The PDK used here is ASAP7 with modified .lib files: the timing, capacitance and power values were changed, while the .lef, .gds and wire RC files are unchanged. All results below are for the modified .lib, and differ from what the original PDK gives.

[config.mk]
export PLATFORM = asap7
export DESIGN_NAME = vga_timing_gen
export DESIGN_NICKNAME = d
export VERILOG_FILES = /design/src/rtl/vga_timing_gen.sv
export SDC_FILE = /design/constraint.sdc
export NUM_CORES = 1
export LEC_CHECK = 0
export BUFFER_PORTS_ARGS = -buffer_cell BUFx2_ASAP7_75t_R
export CAP_MARGIN = 15
export CORE_UTILIZATION = 40
export CORNER = WC
export DETAILED_ROUTE_END_ITERATION = 8
export PLACE_DENSITY_LB_ADDON = 0.05
export SETUP_SLACK_MARGIN = 50.0
export SYNTH_ARGS = -nofsm -noshare
export SYNTH_HDL_FRONTEND = slang
export SYNTH_SLANG_ARGS = --single-unit
export WC_NLDM_LIB_FILES = /design/modified/asap7sc7p5t_AO_RVT_SS_nldm_211120.lib /design/modified/asap7sc7p5t_INVBUF_RVT_SS_nldm_220122.lib /design/modified/asap7sc7p5t_OA_RVT_SS_nldm_211120.lib /design/modified/asap7sc7p5t_SIMPLE_RVT_SS_nldm_211120.lib /design/modified/asap7sc7p5t_SEQ_RVT_SS_nldm_220123.lib
[constraint.sdc]
# times in ps, capacitances in fF
create_clock -name clk -period 780 [get_ports clk]
set_input_delay 78 -clock clk [delete_from_list [all_inputs] [get_ports clk]]
set_output_delay 78 -clock clk [all_outputs]
set_load 0.5 [all_outputs]
[src/rtl/vga_timing_gen.sv]
// VGA scan timing: pixel divider, px/py counters, registered blanked RGB and active-low syncs.
// Optional macro VGA_TEST_PATTERN_EN adds a test_pattern input selecting 8 vertical colour bars.
module vga_timing_gen #(
   parameter int unsigned CLK_DIV  = 2,
   parameter int unsigned H_ACTIVE = 640,
   parameter int unsigned H_FP     = 16,
   parameter int unsigned H_SYNC   = 96,
   parameter int unsigned H_BP     = 48,
   parameter int unsigned V_ACTIVE = 480,
   parameter int unsigned V_FP     = 10,
   parameter int unsigned V_SYNC   = 2,
   parameter int unsigned V_BP     = 33
) (
   input  logic       clk,
   input  logic       reset,
`ifdef VGA_TEST_PATTERN_EN
   input  logic       test_pattern,
`endif
   input  logic [3:0] rgb_red_in,
   input  logic [3:0] rgb_green_in,
   input  logic [3:0] rgb_blue_in,
   output logic [9:0] px,
   output logic [9:0] py,
   output logic       video_on,
   output logic       pix_tick,
   output logic       frame_start,
   output logic [3:0] vga_r,
   output logic [3:0] vga_g,
   output logic [3:0] vga_b,
   output logic       vga_hs,
   output logic       vga_vs
);

   localparam int unsigned H_TOTAL = H_ACTIVE + H_FP + H_SYNC + H_BP;
   localparam int unsigned V_TOTAL = V_ACTIVE + V_FP + V_SYNC + V_BP;
   localparam int unsigned DIV_W   = (CLK_DIV > 1) ? $clog2(CLK_DIV) : 1;

   localparam logic [DIV_W-1:0] DIV_LAST = DIV_W'(CLK_DIV - 1);
   localparam logic [9:0] H_LAST   = 10'(H_TOTAL - 1);
   localparam logic [9:0] V_LAST   = 10'(V_TOTAL - 1);
   localparam logic [9:0] H_ACT    = 10'(H_ACTIVE);
   localparam logic [9:0] V_ACT    = 10'(V_ACTIVE);
   localparam logic [9:0] HS_FIRST = 10'(H_ACTIVE + H_FP);
   localparam logic [9:0] HS_LAST  = 10'(H_ACTIVE + H_FP + H_SYNC - 1);
   localparam logic [9:0] VS_FIRST = 10'(V_ACTIVE + V_FP);
   localparam logic [9:0] VS_LAST  = 10'(V_ACTIVE + V_FP + V_SYNC - 1);

   logic [DIV_W-1:0] div_cnt;
   logic             run;
   logic             hs_active;
   logic             vs_active;
   logic [11:0]      out_rgb;

   // run holds the divider for one clk after reset so the first tick lands CLK_DIV clks later
   always_ff @(posedge clk) begin
      if (reset) begin
         run     <= 1'b0;
         div_cnt <= '0;
      end else begin
         run <= 1'b1;
         if (run) begin
            div_cnt <= (div_cnt == DIV_LAST) ? '0 : div_cnt + DIV_W'(1);
         end
      end
   end

   assign pix_tick = run && (div_cnt == DIV_LAST);

   always_ff @(posedge clk) begin
      if (reset) begin
         px <= '0;
         py <= '0;
      end else if (pix_tick) begin
         if (px == H_LAST) begin
            px <= '0;
            py <= (py == V_LAST) ? '0 : py + 10'd1;
         end else begin
            px <= px + 10'd1;
         end
      end
   end

   assign video_on  = (px < H_ACT) && (py < V_ACT);
   assign hs_active = (px >= HS_FIRST) && (px <= HS_LAST);
   assign vs_active = (py >= VS_FIRST) && (py <= VS_LAST);

`ifdef VGA_TEST_PATTERN_EN
   localparam logic [9:0] BAR_W = 10'(H_ACTIVE / 8);
   logic [9:0] bar;
   assign bar = px / BAR_W;
`endif

   always_comb begin
      out_rgb = {rgb_red_in, rgb_green_in, rgb_blue_in};
`ifdef VGA_TEST_PATTERN_EN
      if (test_pattern) begin
         case (bar)
            10'd0:   out_rgb = 12'hFFF;
            10'd1:   out_rgb = 12'hFF0;
            10'd2:   out_rgb = 12'h0FF;
            10'd3:   out_rgb = 12'h0F0;
            10'd4:   out_rgb = 12'hF0F;
            10'd5:   out_rgb = 12'hF00;
            10'd6:   out_rgb = 12'h00F;
            default: out_rgb = 12'h000;
         endcase
      end
`endif
      if (!video_on) out_rgb = '0;
   end

   // Output stage captures the pixel the counters are leaving, so pins lag px/py by one tick
   always_ff @(posedge clk) begin
      if (reset) begin
         vga_r       <= '0;
         vga_g       <= '0;
         vga_b       <= '0;
         vga_hs      <= 1'b1;
         vga_vs      <= 1'b1;
         frame_start <= 1'b0;
      end else begin
         frame_start <= pix_tick && (px == H_LAST) && (py == V_LAST);
         if (pix_tick) begin
            vga_r  <= out_rgb[11:8];
            vga_g  <= out_rgb[7:4];
            vga_b  <= out_rgb[3:0];
            vga_hs <= ~hs_active;
            vga_vs <= ~vs_active;
         end
      end
   end

endmodule
[asap7_excerpts/config.mk]
# Some lines of asap7/config.mk
# The design's config.mk overrides what is set with ?=.
export DONT_USE_CELLS          = *x1p*_ASAP7* *xp*_ASAP7*
export DONT_USE_CELLS          += SDF* ICG*
export IO_PLACER_H             ?= M4
export IO_PLACER_V             ?= M5
export MIN_ROUTING_LAYER       ?= M2
export MIN_CLK_ROUTING_LAYER   ?= M4
export MAX_ROUTING_LAYER       ?= M7
[asap7_excerpts/tech.lef]
# Some lines of asap7/lef/asap7_tech_1x_201209.lef
LAYER M1
  TYPE ROUTING ;
  DIRECTION VERTICAL ;
  PITCH 0.036 ;
  WIDTH 0.018 ;
END M1
LAYER M2
  TYPE ROUTING ;
  DIRECTION HORIZONTAL ;
  WIDTH 0.018 ;
  PITCH 0.045 0.036 ;
END M2
LAYER M3
  TYPE ROUTING ;
  DIRECTION VERTICAL ;
  PITCH 0.036 ;
  WIDTH 0.018 ;
END M3
LAYER M4
  TYPE ROUTING ;
  DIRECTION HORIZONTAL ;
  PITCH 0.048 ;
  WIDTH 0.024 ;
END M4
LAYER M5
  TYPE ROUTING ;
  DIRECTION VERTICAL ;
  PITCH 0.048 ;
  WIDTH 0.024 ;
END M5
LAYER M6
  TYPE ROUTING ;
  DIRECTION HORIZONTAL ;
  PITCH 0.064 ;
  WIDTH 0.032 ;
END M6
LAYER M7
  TYPE ROUTING ;
  DIRECTION VERTICAL ;
  PITCH 0.064 ;
  WIDTH 0.032 ;
  TYPE ROUTING ;
  DIRECTION VERTICAL ;
END M7
# Some lines of asap7/lef/asap7sc7p5t_28_R_1x_220121a.lef
SITE asap7sc7p5t
  CLASS CORE ;
  SIZE 0.054 BY 0.270 ;
END asap7sc7p5t
[asap7_excerpts/setRC.tcl]
# Some lines of asap7/setRC.tcl
# Resistance in kohm and capacitance in fF, per um of wire. Final timing uses extracted values instead.
set_layer_rc -layer M2 -resistance 4.62311E-02 -capacitance 1.84542E-01
set_layer_rc -layer M3 -resistance 3.63251E-02 -capacitance 1.53955E-01
set_layer_rc -layer M4 -resistance 2.03083E-02 -capacitance 1.89434E-01
set_layer_rc -layer M5 -resistance 1.93005E-02 -capacitance 1.71593E-01
set_layer_rc -layer M6 -resistance 1.18619E-02 -capacitance 1.76146E-01
set_layer_rc -layer M7 -resistance 1.25311E-02 -capacitance 1.47030E-01
set_wire_rc -signal -resistance 3.23151E-02 -capacitance 1.73323E-01
set_wire_rc -clock -resistance 5.13971E-02 -capacitance 1.44549E-01
[asap7_excerpts/modified/cells.lib]
/* Modified .lib (not the original ASAP7 values) */
/* Excerpt of the modified library that the flow read. It holds, for a selection of cell families,
   the type with the most instances after synthesis (run 1). It also covers part of the worst setup
   path after synthesis (run 1). Delay tables are given for some arcs of that path, cut to the rows
   and columns near its slews and loads. Where several tables fit an arc's edges, the slowest sets
   its delay; tables that set no delay on this path are left out. Further tables are examples, with
   their first few index points only. Units and nominal conditions, the same in each file, are given
   once. Everything else is left out. */
/* /design/modified/asap7sc7p5t_AO_RVT_SS_nldm_211120.lib (modified) */
library (asap7sc7p5t_AO_RVT_SS_nldm_211120) {
  delay_model : table_lookup;
  capacitive_load_unit (1,ff);
  leakage_power_unit : "1pW";
  time_unit : "1ps";
  voltage_unit : "1V";
  nom_voltage : 0.63;
  lu_table_template (delay_template_7x7_x1) {
    variable_1 : input_net_transition;
    variable_2 : total_output_net_capacitance;
  }
  cell (AO21x1_ASAP7_75t_R) {
    area : 0.08748;
    pin (Y) {
      direction : output;
      function : "(A1 * A2) + (B)";
      timing () {
        related_pin : "B";
        timing_sense : positive_unate;
        timing_type : combinational;
        when : "(!A1 * A2)";
        cell_rise (delay_template_7x7_x1) {
          index_1 ("5, 10, 20");
          index_2 ("0.72, 1.44");
          values ( \
            "26.7298, 33.4639", \
            "29.215, 35.9165", \
            "34.0049, 40.7004" \
          );
        }
      }
    }
    pin (A1) {
      direction : input;
      capacitance : 0.334429;
    }
    pin (A2) {
      direction : input;
      capacitance : 0.343364;
    }
    pin (B) {
      direction : input;
      capacitance : 0.343942;
    }
  }
  cell (AO32x1_ASAP7_75t_R) {
    area : 0.11664;
    leakage_power () {
      value : 1282.13;
    }
    pin (Y) {
      direction : output;
      function : "(A1 * A2 * A3) + (B1 * B2)";
      timing () {
        related_pin : "B1";
        timing_sense : positive_unate;
        timing_type : combinational;
        when : "(A1 * A2 * !A3 * B2)";
        cell_rise (delay_template_7x7_x1) {
          index_1 ("5, 10, 20");
          index_2 ("0.72, 1.44");
          values ( \
            "44.7564, 53.0773", \
            "46.8742, 55.355", \
            "51.2916, 59.6084" \
          );
        }
      }
    }
    pin (A1) {
      direction : input;
      capacitance : 0.303536;
    }
    pin (A2) {
      direction : input;
      capacitance : 0.248855;
    }
    pin (A3) {
      direction : input;
      capacitance : 0.28025;
    }
    pin (B1) {
      direction : input;
      capacitance : 0.270005;
    }
    pin (B2) {
      direction : input;
      capacitance : 0.242511;
    }
  }
}
/* /design/modified/asap7sc7p5t_INVBUF_RVT_SS_nldm_220122.lib (modified) */
library (asap7sc7p5t_INVBUF_RVT_SS_nldm_211120) {
  lu_table_template (delay_template_7x7_x1) {
    variable_1 : input_net_transition;
    variable_2 : total_output_net_capacitance;
  }
  power_lut_template (power_template_7x7_x1) {
    variable_1 : input_transition_time;
    variable_2 : total_output_net_capacitance;
  }
  cell (BUFx16f_ASAP7_75t_R) {
    area : 0.32076;
    pin (Y) {
      direction : output;
      function : "A";
      timing () {
        related_pin : "A";
        timing_sense : positive_unate;
        timing_type : combinational;
        cell_rise (delay_template_7x7_x1) {
          index_1 ("40, 80");
          index_2 ("11.52, 23.04");
          values ( \
            "55.9324, 64.1213", \
            "71.2738, 79.8433" \
          );
        }
      }
    }
    pin (A) {
      direction : input;
      capacitance : 1.45805;
    }
  }
  cell (BUFx2_ASAP7_75t_R) {
    area : 0.0729;
    leakage_power () {
      value : 867.514;
    }
    pin (Y) {
      direction : output;
      function : "A";
      internal_power () {
        related_pin : "A";
        rise_power (power_template_7x7_x1) {
          index_1 ("5, 10");
          index_2 ("1.44, 2.88, 5.76");
          values ( \
            "0.146519, 0.153193, 0.158416", \
            "0.144494, 0.150944, 0.156222" \
          );
        }
      }
    }
    pin (A) {
      direction : input;
      capacitance : 0.339355;
    }
  }
  cell (BUFx6f_ASAP7_75t_R) {
    area : 0.1458;
    pin (Y) {
      direction : output;
      function : "A";
      timing () {
        related_pin : "A";
        timing_sense : positive_unate;
        timing_type : combinational;
        cell_rise (delay_template_7x7_x1) {
          index_1 ("20, 40, 80");
          index_2 ("2.88, 5.76");
          values ( \
            "37.3091, 42.6805", \
            "46.7314, 52.0686", \
            "60.0074, 65.6227" \
          );
        }
      }
    }
    pin (A) {
      direction : input;
      capacitance : 0.749891;
    }
  }
  cell (INVx1_ASAP7_75t_R) {
    area : 0.04374;
    leakage_power () {
      value : 445.51;
    }
    pin (Y) {
      direction : output;
      function : "!A";
      timing () {
        related_pin : "A";
        timing_sense : negative_unate;
        timing_type : combinational;
        cell_rise (delay_template_7x7_x1) {
          index_1 ("5, 10, 20");
          index_2 ("0.72, 1.44");
          values ( \
            "12.7181, 18.7178", \
            "14.983, 21.0241", \
            "19.4688, 25.6369" \
          );
        }
      }
      internal_power () {
        related_pin : "A";
        rise_power (power_template_7x7_x1) {
          index_1 ("5, 10, 20");
          index_2 ("0.72, 1.44");
          values ( \
            "0.140941, 0.143117", \
            "0.136912, 0.140014", \
            "0.132296, 0.13444" \
          );
        }
      }
    }
    pin (A) {
      direction : input;
      capacitance : 0.515102;
    }
  }
}
/* /design/modified/asap7sc7p5t_OA_RVT_SS_nldm_211120.lib (modified) */
library (asap7sc7p5t_OA_RVT_SS_nldm_211120) {
  lu_table_template (delay_template_7x7_x1) {
    variable_1 : input_net_transition;
    variable_2 : total_output_net_capacitance;
  }
  cell (OA21x2_ASAP7_75t_R) {
    area : 0.10206;
    leakage_power () {
      value : 1821.85;
    }
    pin (Y) {
      direction : output;
      function : "(A1 * B) + (A2 * B)";
      timing () {
        related_pin : "A1";
        timing_sense : positive_unate;
        timing_type : combinational;
        cell_rise (delay_template_7x7_x1) {
          index_1 ("5, 10, 20");
          index_2 ("1.44, 2.88, 5.76");
          values ( \
            "29.8953, 35.6395, 45.6653", \
            "31.4111, 37.1632, 47.1923", \
            "34.8289, 40.5536, 50.5903" \
          );
        }
      }
    }
    pin (A1) {
      direction : input;
      capacitance : 0.415534;
    }
    pin (A2) {
      direction : input;
      capacitance : 0.439768;
    }
    pin (B) {
      direction : input;
      capacitance : 0.430602;
    }
  }
}
/* /design/modified/asap7sc7p5t_SIMPLE_RVT_SS_nldm_211120.lib (modified) */
library (asap7sc7p5t_SIMPLE_RVT_SS_nldm_211120) {
  lu_table_template (delay_template_7x7_x1) {
    variable_1 : input_net_transition;
    variable_2 : total_output_net_capacitance;
  }
  cell (AND3x1_ASAP7_75t_R) {
    area : 0.08748;
    leakage_power () {
      value : 768.978;
    }
    pin (Y) {
      direction : output;
      function : "(A * B * C)";
      timing () {
        related_pin : "C";
        timing_sense : positive_unate;
        timing_type : combinational;
        cell_rise (delay_template_7x7_x1) {
          index_1 ("5, 10, 20");
          index_2 ("0.72, 1.44");
          values ( \
            "48.1756, 56.4929", \
            "49.8859, 58.2013", \
            "52.8163, 61.0932" \
          );
        }
      }
    }
    pin (A) {
      direction : input;
      capacitance : 0.449908;
    }
    pin (B) {
      direction : input;
      capacitance : 0.419129;
    }
    pin (C) {
      direction : input;
      capacitance : 0.418481;
    }
  }
  cell (AND3x2_ASAP7_75t_R) {
    area : 0.10206;
    pin (Y) {
      direction : output;
      function : "(A * B * C)";
      timing () {
        related_pin : "C";
        timing_sense : positive_unate;
        timing_type : combinational;
        cell_rise (delay_template_7x7_x1) {
          index_1 ("5, 10, 20, 40");
          index_2 ("1.44, 2.88");
          values ( \
            "58.459, 67.8055", \
            "60.2023, 69.5447", \
            "63.1234, 72.4939", \
            "68.5986, 77.7583" \
          );
        }
      }
    }
    pin (A) {
      direction : input;
      capacitance : 0.449416;
    }
    pin (B) {
      direction : input;
      capacitance : 0.417775;
    }
    pin (C) {
      direction : input;
      capacitance : 0.444622;
    }
  }
  cell (NAND2x1_ASAP7_75t_R) {
    area : 0.08748;
    leakage_power () {
      value : 856.716;
    }
    pin (Y) {
      direction : output;
      function : "(!A) + (!B)";
      timing () {
        related_pin : "A";
        timing_sense : negative_unate;
        timing_type : combinational;
        cell_rise (delay_template_7x7_x1) {
          index_1 ("5, 10");
          index_2 ("0.72, 1.44, 2.88");
          values ( \
            "13.8885, 18.2924, 26.9145", \
            "15.414, 19.8557, 28.5137" \
          );
        }
      }
    }
    pin (A) {
      direction : input;
      capacitance : 0.767666;
    }
    pin (B) {
      direction : input;
      capacitance : 0.767289;
    }
  }
  cell (NOR2x1_ASAP7_75t_R) {
    area : 0.08748;
    leakage_power () {
      value : 676.265;
    }
    pin (Y) {
      direction : output;
      function : "(!A * !B)";
      timing () {
        related_pin : "A";
        timing_sense : negative_unate;
        timing_type : combinational;
        cell_rise (delay_template_7x7_x1) {
          index_1 ("5, 10");
          index_2 ("0.72, 1.44");
          values ( \
            "14.7814, 19.7105", \
            "16.5114, 21.4771" \
          );
        }
      }
    }
    pin (A) {
      direction : input;
      capacitance : 0.930803;
    }
    pin (B) {
      direction : input;
      capacitance : 0.946097;
    }
  }
  cell (OR3x1_ASAP7_75t_R) {
    area : 0.08748;
    leakage_power () {
      value : 985.427;
    }
    pin (Y) {
      direction : output;
      function : "(A) + (B) + (C)";
      timing () {
        related_pin : "A";
        timing_sense : positive_unate;
        timing_type : combinational;
        cell_rise (delay_template_7x7_x1) {
          index_1 ("5, 10, 20");
          index_2 ("0.72, 1.44, 2.88");
          values ( \
            "18.2883, 22.9213, 31.7993", \
            "19.9462, 24.6021, 33.5218", \
            "23.2526, 27.8837, 36.7021" \
          );
        }
      }
    }
    pin (A) {
      direction : input;
      capacitance : 0.543687;
    }
    pin (B) {
      direction : input;
      capacitance : 0.505794;
    }
    pin (C) {
      direction : input;
      capacitance : 0.50631;
    }
  }
  cell (XNOR2x2_ASAP7_75t_R) {
    area : 0.16038;
    leakage_power () {
      value : 1574.38;
    }
    pin (Y) {
      direction : output;
      function : "(A * B) + (!A * !B)";
      timing () {
        related_pin : "A";
        timing_sense : positive_unate;
        timing_type : combinational;
        when : "B";
        cell_rise (delay_template_7x7_x1) {
          index_1 ("5, 10");
          index_2 ("1.44, 2.88, 5.76");
          values ( \
            "27.7143, 32.829, 41.6662", \
            "28.8644, 33.9809, 42.8191" \
          );
        }
      }
    }
    pin (A) {
      direction : input;
      capacitance : 0.830016;
    }
    pin (B) {
      direction : input;
      capacitance : 0.790088;
    }
  }
}
/* /design/modified/asap7sc7p5t_SEQ_RVT_SS_nldm_220123.lib (modified) */
library (asap7sc7p5t_SEQ_RVT_SS_nldm_220123) {
  lu_table_template (delay_template_7x7) {
    variable_1 : input_net_transition;
    variable_2 : total_output_net_capacitance;
  }
  power_lut_template (passive_power_template_7x1) {
    variable_1 : input_transition_time;
  }
  cell (DFFHQNx1_ASAP7_75t_R) {
    area : 0.2916;
    leakage_power () {
      value : 1637.08;
    }
    pin (QN) {
      direction : output;
      function : "IQN";
      timing () {
        related_pin : "CLK";
        timing_sense : non_unate;
        timing_type : rising_edge;
        cell_rise (delay_template_7x7) {
          index_1 ("5, 10");
          index_2 ("1.44, 2.88, 5.76");
          values ( \
            "110.975, 129.118, 159.729", \
            "113.588, 131.739, 162.345" \
          );
        }
      }
    }
    pin (CLK) {
      direction : input;
      capacitance : 0.384109;
      internal_power () {
        when : "(!D * !QN)";
        fall_power (passive_power_template_7x1) {
          index_1 ("5, 10, 20");
          values ( \
            "0.8665, 0.862462, 0.854596" \
          );
        }
      }
    }
    pin (D) {
      direction : input;
      capacitance : 0.451264;
    }
    ff (IQN,IQNN) {
      clocked_on : "CLK";
      next_state : "!D";
    }
  }
}
(results with the modified .lib)
Use of the excerpt's cells after synthesis (run 1):

Cells by type
* DFFHQNx1: number 37, area 10.789 sq um
* INVx1: number 33, area 1.443 sq um
* BUFx2: number 20, area 1.458 sq um
* BUFx6f: number 16, area 2.333 sq um
* AO32x1: number 12, area 1.400 sq um
* AND3x1: number 12, area 1.050 sq um
* OR3x1: number 9, area 0.787 sq um
* AO21x1: number 7, area 0.612 sq um
* NOR2x1: number 7, area 0.612 sq um
* XNOR2x2: number 3, area 0.481 sq um
* OA21x2: number 3, area 0.306 sq um
* NAND2x1: number 2, area 0.175 sq um
* BUFx16f: number 1, area 0.321 sq um
* AND3x2: number 1, area 0.102 sq um
* types not in the excerpt (19): number 64, area 8.311 sq um
* total: number 227, area 30.181 sq um

Worst setup path after synthesis (run 1), arc by arc:

OpenSTA, ideal clock, no wires.

* path type: reg2reg
* clock arrival at the launching flip-flop: 0.0 ps

Arcs
* DFFHQNx1: timing arc CLK->QN, transitions rise->rise, input transition 0.0 ps, fanout 1, output load 1.46 fF, cell delay 108.6 ps, arrival at the output 108.6 ps
* BUFx16f: timing arc A->Y, transitions rise->rise, input transition 57.0 ps, fanout 6, output load 3.77 fF, cell delay 56.8 ps, arrival at the output 165.4 ps
* AO21x1: timing arc B->Y, transitions rise->rise, input transition 19.6 ps, fanout 1, output load 0.42 fF, cell delay 31.0 ps, arrival at the output 196.4 ps
* AND3x1: timing arc C->Y, transitions rise->rise, input transition 18.1 ps, fanout 1, output load 0.75 fF, cell delay 52.6 ps, arrival at the output 249.0 ps
* BUFx6f: timing arc A->Y, transitions rise->rise, input transition 30.6 ps, fanout 2, output load 0.94 fF, cell delay 38.7 ps, arrival at the output 287.7 ps
* AND3x2: timing arc C->Y, transitions rise->rise, input transition 13.5 ps, fanout 3, output load 1.29 fF, cell delay 60.3 ps, arrival at the output 348.0 ps
* BUFx6f: timing arc A->Y, transitions rise->rise, input transition 30.7 ps, fanout 10, output load 2.70 fF, cell delay 42.0 ps, arrival at the output 390.0 ps
* AO32x1: timing arc B1->Y, transitions rise->rise, input transition 19.2 ps, fanout 1, output load 0.75 fF, cell delay 51.3 ps, arrival at the output 441.2 ps
* BUFx6f: timing arc A->Y, transitions rise->rise, input transition 29.8 ps, fanout 1, output load 0.45 fF, cell delay 37.4 ps, arrival at the output 478.6 ps

* arrival time: 478.6 ps
* required time: 739.6 ps
* slack: 260.9 ps

(results with the modified .lib)
==> results.yml, run 1 <==
setup_path:
  timing.critical_path.cells: "OR4x1, AND3x1, BUFx2"
  ff2ff_path_depth: 4
  worst-setup-path-type: "flop to output port"
  timing.critical_path.slowest_stage_cell: "DFFHQNx1_ASAP7_75t_R"
  worst_ep_required_time_ps: 702
  critPathArrivalTime_ps: 484
  start_kind: "flop"
  timing.critical_path.fanout_max: 8
  rrSetupSlack_ps: 248
  critPathCaptureType: "output port"
  rr_endpoint: "py[7]"
  regToRegStartpoint: "px[0]"
  crit_path_max_incr_delay_ps: 188
finish:
  layout-drive-gt1-share: 0.415
  finalNetCount: 267
  area_growth_pct: 5.55
  final_cells: 315
  insertedDiodeCount: 0
  final.fill_count: 380
yosys:
  post_synth_most_frequent_cells: "DFFHQNx1_ASAP7_75t_R (37), INVx1_ASAP7_75t_R (33), BUFx2_ASAP7_75t_R (20), BUFx6f_ASAP7_75t_R (16)"
  syn_nets: 241
  postSynth.topFlopCell: "DFFHQNx1_ASAP7_75t_R"
  post_synth_inst_count: 227
  syn_area_per_cell_sq_um: 0.133
  leading_cell_type_by_number_of_instances_after_synthesis: "DFFHQNx1_ASAP7_75t_R"
  yosys-top-cells-area: "DFFHQNx1_ASAP7_75t_R (36%), BUFx6f_ASAP7_75t_R (7.7%), AO31x2_ASAP7_75t_R (5.4%), BUFx2_ASAP7_75t_R (4.8%), INVx1_ASAP7_75t_R (4.8%)"
  synth-xor-area-share: 0.0213
  synth_seq_cells: 37
  synth-async-reset-ratio: 0
  synth_simple_gate_area_frac: 0.215
  netlist.area_leader.share: 0.357
  synthDistinctLibCells: 33
  synthesis.area_sq_um: 30.2
  synth-warning-count: 1
  combinational_family_with_the_most_area_after_synthesis: "buffers and inverters"
  yosys.area.top_type: "DFFHQNx1_ASAP7_75t_R"
  synth_fa_ha_area_frac: 0
  share_of_synthesized_area_occupied_by_flip_flops_and_latches: 0.357
  synth-compound-area-share: 0.166
placement:
  place.gp.congestion: 0.543
  hpwl_um: 391
  place.detailed.instances: 296
  portBuffers: 50
die:
  core-area_sq_um: 72.3
  fp.dieW_um: 10.7
  floorplan.initialDensity: 0.417
  floorplan.die_area_sq_um: 114
  rows: 31
  die_y_um: 10.7
  number_of_placed_i_o_pins: 51
clock_network:
  numClockSinks: 37
  total_clock_buffers_created_by_cts: 5
  post_cts_resize_count: 0
  ctsRootBufferMaster: "BUFx2_ASAP7_75t_R"
  cts.reportedPaths.clkPinSlew_ps: 67
  cts-htree-levels: 2
  cts_tree: "done"
  worst_skew_pair.late_latency_ps: 106
  clockBufferDepth: 2
global_route:
  grt_first_pass_wirelength_um: 894
  grt_overflow: 0
  grtUsageTotal: 0.0620
  grt_pass1_vias: 1954
  grt_max_degree: 31
sta:
  tightest_slew_ps: 177
  timing.max_slew.rel_slack: 0.446
  setup_viol_count_final: 0
  grt_setup_unrepaired: "false"
  finalHoldViolations: 0
  totalNegativeSetupSlack_ps: 0
  max_clock_freq_mhz: 1780
  slew_viol_final: 0
  timing.final.crit_share: 0.721
  worst_clock_skew_ps: 8.91
  period_minus_slack_ps: 562
power_and_ir_drop:
  power.ir.vdd_worst_mv: 0.828
  leak_pwr_nw: 234
  powerDensity_nw_per_um2: 3740
drt:
  drt_pass1_iterations: 2
  vias_per_cell: 6.12
  drt-wirelength-per-cell_um: 1.75
  num_vias: 1929
  antenna_violating_nets_post_route: 0
  finalWirelength_um: 552
  initial_drc_count: 26
  remaining_drc_errors: 0
run:
  max_cap_viol_count: 0
hold_path:
  hp-class: "input pin to flop"
  min_delay_worst_endpoint: "px[4]"
  hold-path-cell-count: 3
  min_from: "reset"
run_status:
  outcome: "completed"
## worst max-delay path: cells and delay by family, from the launching register on
| family | cells | cell delay (ps) |
|---|---|---|
| buf+inv | 1 | 48 |
| flops | 1 | 188 |
| simple gates | 2 | 142 |
## cell families (layout without fill, tap and decap cells)
| group | after synthesis | in the layout |
|---|---|---|
| XOR/XNOR | 4 | 4 |
| flip-flops | 37 | 37 |
| buffers and inverters | 83 | 109 |
| AND/OR/NAND/NOR | 66 | 66 |
| AO/OA/AOI/OAI | 37 | 37 |
## sequential cells by signal, indices dropped and copies added, names as in the netlist
signal,cells
vga_g,4
vga_r,4
run,1
vga_b,4
px,10
div_cnt,1
vga_vs,1
py,10
frame_start,1
vga_hs,1
## stage by stage
step	hold WS [ps]	util	area [sq um]	setup WS (ps)	total power, W
finish	31.9	0.441	31.9	218	0.000119
global route	22.5	0.441	31.9	192	0.000121
CTS	28.6	0.441	31.9	213	0.000120
detailed placement	130	0.419	30.3	256	0.0000974
global placement	130	0.419	30.3	261	0.0000974
floorplan	114	-	30.2	261	0.0000976
## layer usage
layer	GRT usage	share of wire	wire, um
M7	0	0	0
M6	0	0	0
M5	0.0199	0.036	20
M4	0.0321	0.091	50
M3	0.120	0.48	265
M2	0.132	0.39	215
## placed cells by master, fill, tap and decap left out, types with 3 or more instances in the layout
cell type	Yosys	layout
NOR3x1_ASAP7_75t_R	3	3
INVx1_ASAP7_75t_R	33	33
BUFx2_ASAP7_75t_R	20	67
AOI21x1_ASAP7_75t_R	3	3
OR4x1_ASAP7_75t_R	8	8
AO21x1_ASAP7_75t_R	7	7
OR3x1_ASAP7_75t_R	9	9
AND3x1_ASAP7_75t_R	12	12
AND5x1_ASAP7_75t_R	4	4
OR5x1_ASAP7_75t_R	7	7
AO32x1_ASAP7_75t_R	12	12
AO31x2_ASAP7_75t_R	7	7
DFFHQNx1_ASAP7_75t_R	37	37
XNOR2x2_ASAP7_75t_R	3	3
NOR2x1_ASAP7_75t_R	7	7
OA21x2_ASAP7_75t_R	3	3
AND2x2_ASAP7_75t_R	8	8
INVx2_ASAP7_75t_R	6	6
## where the power goes
part | switching [W] | total, W | internal [W]
Sequential | 0.000000453 | 0.0000875 | 0.0000870
Clock | 0.0000121 | 0.0000245 | 0.0000124
Combinational | 0.00000236 | 0.00000702 | 0.00000448
Total | 0.0000150 | 0.000119 | 0.000104
## final cells by class
type	count	area, sq um	share of cell area
inverters	40	1.90	0.0595
flip-flops and latches	37	10.8	0.339
well taps	62	1.81	0.0568
multi-input cells	107	12.2	0.382
clock buffers	7	0.685	0.0215
repair buffers	62	4.52	0.142
## how the worst max path moves through the flow
stage	slack, ps	startpoint	cells past startpoint	end
floorplan	261	px[9]	8	vga_b[0]
global placement	261	px[8]	4	py[7]
detailed placement	256	px[0]	4	py[7]
CTS	213	py[6]	3	video_on
global route	192	py[6]	3	video_on
finish	218	py[6]	3	video_on
## timing repair
item,in CTS,in global routing
endpoints found under the hold margin,12,0
setup buffers,0,0
hold buffers,12,0
Power figures use the tool's default switching activity.
==> inputs of run 2 (changes only) <==
==> constraint.sdc (replaced) <==
# times in ps, capacitances in fF
create_clock -name clk -period 580 [get_ports clk]
set_input_delay 58 -clock clk [delete_from_list [all_inputs] [get_ports clk]]
set_output_delay 58 -clock clk [all_outputs]
set_load 0.5 [all_outputs]
(results with the modified .lib)
==> run 2 against run 1 <==
Effect of this change:
- clock-buffer cell count decreased by 2
- worst hold slack got worse by 26 ps
- non-clock buffer count increased by 20
- critical endpoint unchanged
==> results.yml, run 2 (synthesized netlist as in run 1, its figures left out) <==
clock_network:
  cts_tree: "done"
  numClockSinks: 37
  cts.reportedPaths.clkPinSlew_ps: 82
  total_clock_buffers_created_by_cts: 5
  worst_skew_pair.late_latency_ps: 110
  ctsRootBufferMaster: "BUFx2_ASAP7_75t_R"
  cts-htree-levels: 2
  clockBufferDepth: 2
sta:
  totalNegativeSetupSlack_ps: 0
  timing.final.crit_share: 0.900
  timing.max_slew.rel_slack: 0.578
  tightest_slew_ps: 135
  period_minus_slack_ps: 522
  slew_viol_final: 0
  finalHoldViolations: 0
  worst_clock_skew_ps: 11.9
  setup_viol_count_final: 0
  max_clock_freq_mhz: 1910
  grt_setup_unrepaired: "true"
placement:
  place.gp.congestion: 0.558
  portBuffers: 50
  hpwl_um: 395
  place.detailed.instances: 302
global_route:
  grt_pass1_vias: 1986
  grt_first_pass_wirelength_um: 891
  grt_overflow: 0
  grtUsageTotal: 0.0620
  grt_max_degree: 31
finish:
  layout-drive-gt1-share: 0.464
  area_growth_pct: 12.6
  reg_top3: "px x10, py x10"
  finalNetCount: 287
  layout_commonest_cell: "BUFx2_ASAP7_75t_R"
  final_cells: 336
  layout.cells.most_common_list: "BUFx2_ASAP7_75t_R (78), DFFHQNx1_ASAP7_75t_R (37), INVx1_ASAP7_75t_R (33)"
  insertedDiodeCount: 0
die:
  fp.dieW_um: 10.7
  number_of_placed_i_o_pins: 51
  rows: 31
  floorplan.die_area_sq_um: 114
  floorplan.initialDensity: 0.417
  die_y_um: 10.7
  core-area_sq_um: 72.3
setup_path:
  regToRegStartpoint: "px[8]"
  rr_endpoint: "py[4]"
  worst-setup-path-type: "flop to output port"
  critPathArrivalTime_ps: 464
  start_kind: "flop"
  timing.critical_path.slowest_stage_cell: "DFFHQNx1_ASAP7_75t_R"
  ff2ff_path_depth: 5
  timing.critical_path.cells: "OR4x1, AND3x1, BUFx3"
  worst_ep_required_time_ps: 522
  timing.critical_path.fanout_max: 6
  critical-path-top-delay-family: "flip-flops"
  critPathCaptureType: "output port"
  critPathBufInv: 1
  rrSetupSlack_ps: 62
  crit_path_max_incr_delay_ps: 172
drt:
  antenna_violating_nets_post_route: 0
  initial_drc_count: 41
  remaining_drc_errors: 0
  drt-wirelength-per-cell_um: 1.76
  vias_per_cell: 6.30
  drt_pass1_iterations: 4
  finalWirelength_um: 592
  num_vias: 2117
run:
  max_cap_viol_count: 0
hold_path:
  min_from: "rgb_green_in[3]"
  hp-class: "input pin to flop"
  min_delay_worst_endpoint: "vga_g[3]"
  hold-path-cell-count: 3
power_and_ir_drop:
  post-layout-total-power_w: 0.000159
  power.ir.vdd_worst_mv: 0.872
  powerDensity_nw_per_um2: 4680
  leak_pwr_nw: 258
run_status:
  outcome: "completed"
run 2: cell count changes in the layout (fill, tap and decap cells not counted), sizes merged:
| cell | delta |
|---|---|
| BUF | +18 |
| INV | +3 |
run 2: stage by stage:
step	hold slack, ps	worst slack, ps	cell area [sq um]	util
6_report	6.21	57.7	34.0	0.470
5_1_grt	-1.37	36.0	34.0	0.470
4_1_cts	0.626	47.1	33.3	0.461
3_5_place_dp	110	53.4	31.2	0.431
3_3_place_gp	110	60.3	31.2	0.431
2_1_floorplan	94.2	60.9	30.2	-
run 2: routing by layer:
metal  up-vias  GRT usage  routed length [um]
M1         839          -                   -
M4          36     0.0350                  56
M2        1118      0.126                 230
M7           -          0                   0
M3         124      0.121                 276
M5           0     0.0218                  29
M6           0          0                   0
run 2: final cells by class:
class,instances,area [sq um]
sequential,37,10.8
timing repair buffer,82,6.58
tap,62,1.81
fill,396,38.3
clock buffer,5,0.365
multi-input combinational,107,12.3
inverter,40,1.90
clock inverter,3,0.262
run 2: how the worst max path moves through the flow:
stage | from | to | slack (ps) | cells past startpoint
6_report | py[7] | video_on | 58 | 3
5_1_grt | px[9] | video_on | 36 | 4
3_5_place_dp | px[0] | py[7] | 53 | 4
2_1_floorplan | px[9] | vga_b[0] | 61 | 8
4_1_cts | px[9] | video_on | 47 | 4
3_3_place_gp | px[0] | py[7] | 60 | 4
run 2: where the power goes:
group	switching (W)	leakage (nW)	internal, W
clock	0.0000196	4.84	0.0000109
combinational	0.00000350	203	0.00000687
sequential	0.000000614	50.2	0.000117
total	0.0000237	258	0.000135
run 2: repair_timing:
item	4_1_cts	5_1_grt
resized for setup	1	1
setup endpoints to repair	3	1
hold buffers	17	7
setup buffers	1	1
endpoints found under the hold margin	12	8
run 2: worst reg2reg max path, stage by stage, from the launching register on:
cell and delay [ps]:
DFFHQNx1_ASAP7_75t_R 174, INVx2_ASAP7_75t_R 37, AND5x1_ASAP7_75t_R 112, BUFx6f_ASAP7_75t_R 66
AO31x2_ASAP7_75t_R 49, AND3x1_ASAP7_75t_R 51
==> inputs of run 3 (changes only) <==
--- a/config.mk
+++ b/config.mk
@@ -5,11 +5,11 @@
 export SDC_FILE = /design/constraint.sdc
 export NUM_CORES = 1
 export LEC_CHECK = 0
-export BUFFER_PORTS_ARGS = -buffer_cell BUFx2_ASAP7_75t_R
 export CAP_MARGIN = 15
 export CORE_UTILIZATION = 40
 export CORNER = WC
 export DETAILED_ROUTE_END_ITERATION = 8
+export DONT_BUFFER_PORTS = 1
 export PLACE_DENSITY_LB_ADDON = 0.05
 export SETUP_SLACK_MARGIN = 50.0
 export SYNTH_ARGS = -nofsm -noshare
(results with the modified .lib)
==> run 3 against run 2 <==
Effect of this change:
- wire length is 4.2% lower
- cell count is 15% lower
- sequential share of layout area is 3.4 points higher
- critical path type is now flop to flop
==> results.yml, run 3 (synthesized netlist as in run 1, its figures left out) <==
sta:
  period_minus_slack_ps: 515
  grt_setup_unrepaired: "false"
  totalNegativeSetupSlack_ps: 0
  setup_viol_count_final: 0
  max_clock_freq_mhz: 1940
  worst_clock_skew_ps: 10.7
  tightest_slew_ps: 136
  timing.final.crit_share: 0.888
  slew_viol_final: 0
  finalHoldViolations: 0
  timing.max_slew.rel_slack: 0.576
clock_network:
  numClockSinks: 37
  clockBufferDepth: 2
  cts.reportedPaths.clkPinSlew_ps: 73
  cts_tree: "done"
  ctsRootBufferMaster: "BUFx2_ASAP7_75t_R"
  cts-htree-levels: 2
  total_clock_buffers_created_by_cts: 5
  worst_skew_pair.late_latency_ps: 109
drt:
  antenna_violating_nets_post_route: 0
  m3RoutedLength_um: 266
  finalWirelength_um: 567
  vias_per_cell: 6.72
  drt-wirelength-per-cell_um: 1.99
  detail_route.wirelength.m2_um: 212
  num_vias: 1914
  m4RoutedLength_um: 61
  drt_pass1_iterations: 4
  remaining_drc_errors: 0
  initial_drc_count: 64
finish:
  register_area_sq_um: 10.8
  multi_input_area_sq_um: 12.3
  layout-drive-gt1-share: 0.341
  layout.cells.most_common_list: "DFFHQNx1_ASAP7_75t_R (37), INVx1_ASAP7_75t_R (33), BUFx2_ASAP7_75t_R (31)"
  final.fill_count: 353
  reg_top3: "px x10, py x10"
  finalNetCount: 236
  layout_commonest_cell: "DFFHQNx1_ASAP7_75t_R"
  insertedDiodeCount: 0
  area_growth_pct: 1.74
die:
  core-area_sq_um: 72.3
  floorplan.initialDensity: 0.417
  fp.dieW_um: 10.7
  number_of_placed_i_o_pins: 51
  rows: 31
  die_y_um: 10.7
  floorplan.die_area_sq_um: 114
placement:
  hpwl_um: 397
  place.gp.congestion: 0.556
  portBuffers: 0
setup_path:
  ff2ff_path_depth: 5
  critical_path.startpoint: "px[8]"
  timing.critical_path.fanout_max: 9
  rrSetupSlack_ps: 65
  regToRegStartpoint: "px[8]"
  worst-setup-path-type: "flop to flop"
  worst_ep_required_time_ps: 662
  critPathCaptureType: "flop"
  start_kind: "flop"
  critPathArrivalTime_ps: 597
power_and_ir_drop:
  power.ir.vdd_worst_mv: 1.43
  powerDensity_nw_per_um2: 5900
  post-layout-total-power_w: 0.000181
  leak_pwr_nw: 218
global_route:
  grt_max_degree: 31
  grt_most_used_layer: "M2"
  grtUsagem3: 0.123
  use_m2: 0.126
  grt_overflow: 0
  grtUsageTotal: 0.0615
  grt_use_m4: 0.0317
  grt_first_pass_wirelength_um: 878
  grt_pass1_vias: 1814
run_status:
  outcome: "completed"
hold_path:
  hold-path-cell-count: 3
  hp-class: "input pin to flop"
  min_from: "rgb_red_in[2]"
run:
  max_cap_viol_count: 0
[run 3: metal layers]
| layer | vias to the layer above | share of wire |
|---|---|---|
| M4 | 33 | 0.11 |
| M7 | - | 0 |
| M3 | 124 | 0.47 |
| M5 | 0 | 0.046 |
| M2 | 1020 | 0.37 |
| M6 | 0 | 0 |
| M1 | 737 | - |
[run 3: timing repair]
item / in CTS / in global routing
setup buffers: 0 / 0
setup endpoints to repair: 2 / 0
resized for setup: 1 / 0
endpoints found under the hold margin: 36 / 1
hold buffers: 25 / 1
[run 3: report_power, final]
part / leakage [nW] / internal, W / switching [W]
clock network: 11.7 / 0.0000370 / 0.0000181
logic: 156 / 0.00000516 / 0.00000306
registers: 50.2 / 0.000117 / 0.000000615
total: 218 / 0.000159 / 0.0000217
[run 3: final timing paths]
check | endpoint
setup / recovery | py[4]
hold / removal | vga_r[2]
setup reg to reg | py[4]
hold reg to reg | px[2]
[run 3: final cells by class]
type                       instances  share of cell area
multi-input combinational        107               0.400
sequential                        37               0.351
timing repair buffer              31              0.0855
inverter                          40              0.0617
tap                               62              0.0589
clock buffer                       7              0.0404
clock inverter                     1             0.00190
[run 3: per-stage QoR]
stage	utilization	instances	hold slack [ps]	worst slack, ps	cell area [sq um]
after floorplan	-	227	94.2	60.9	30.2
after global placement	0.379	251	63.6	62.8	27.4
after detailed placement	0.379	251	64.3	51.6	27.4
after CTS	0.424	284	0.220	67.6	30.6
after global routing	0.425	285	4.02	55.3	30.7
final	0.425	285	14.4	64.7	30.7
[run 3: worst max-delay path, stage by stage, from the launching register on]
cell and delay, ps:
DFFHQNx1_ASAP7_75t_R 172, INVx2_ASAP7_75t_R 38, AND5x1_ASAP7_75t_R 114, BUFx6f_ASAP7_75t_R 67, AO31x2_ASAP7_75t_R 46, AND3x1_ASAP7_75t_R 51
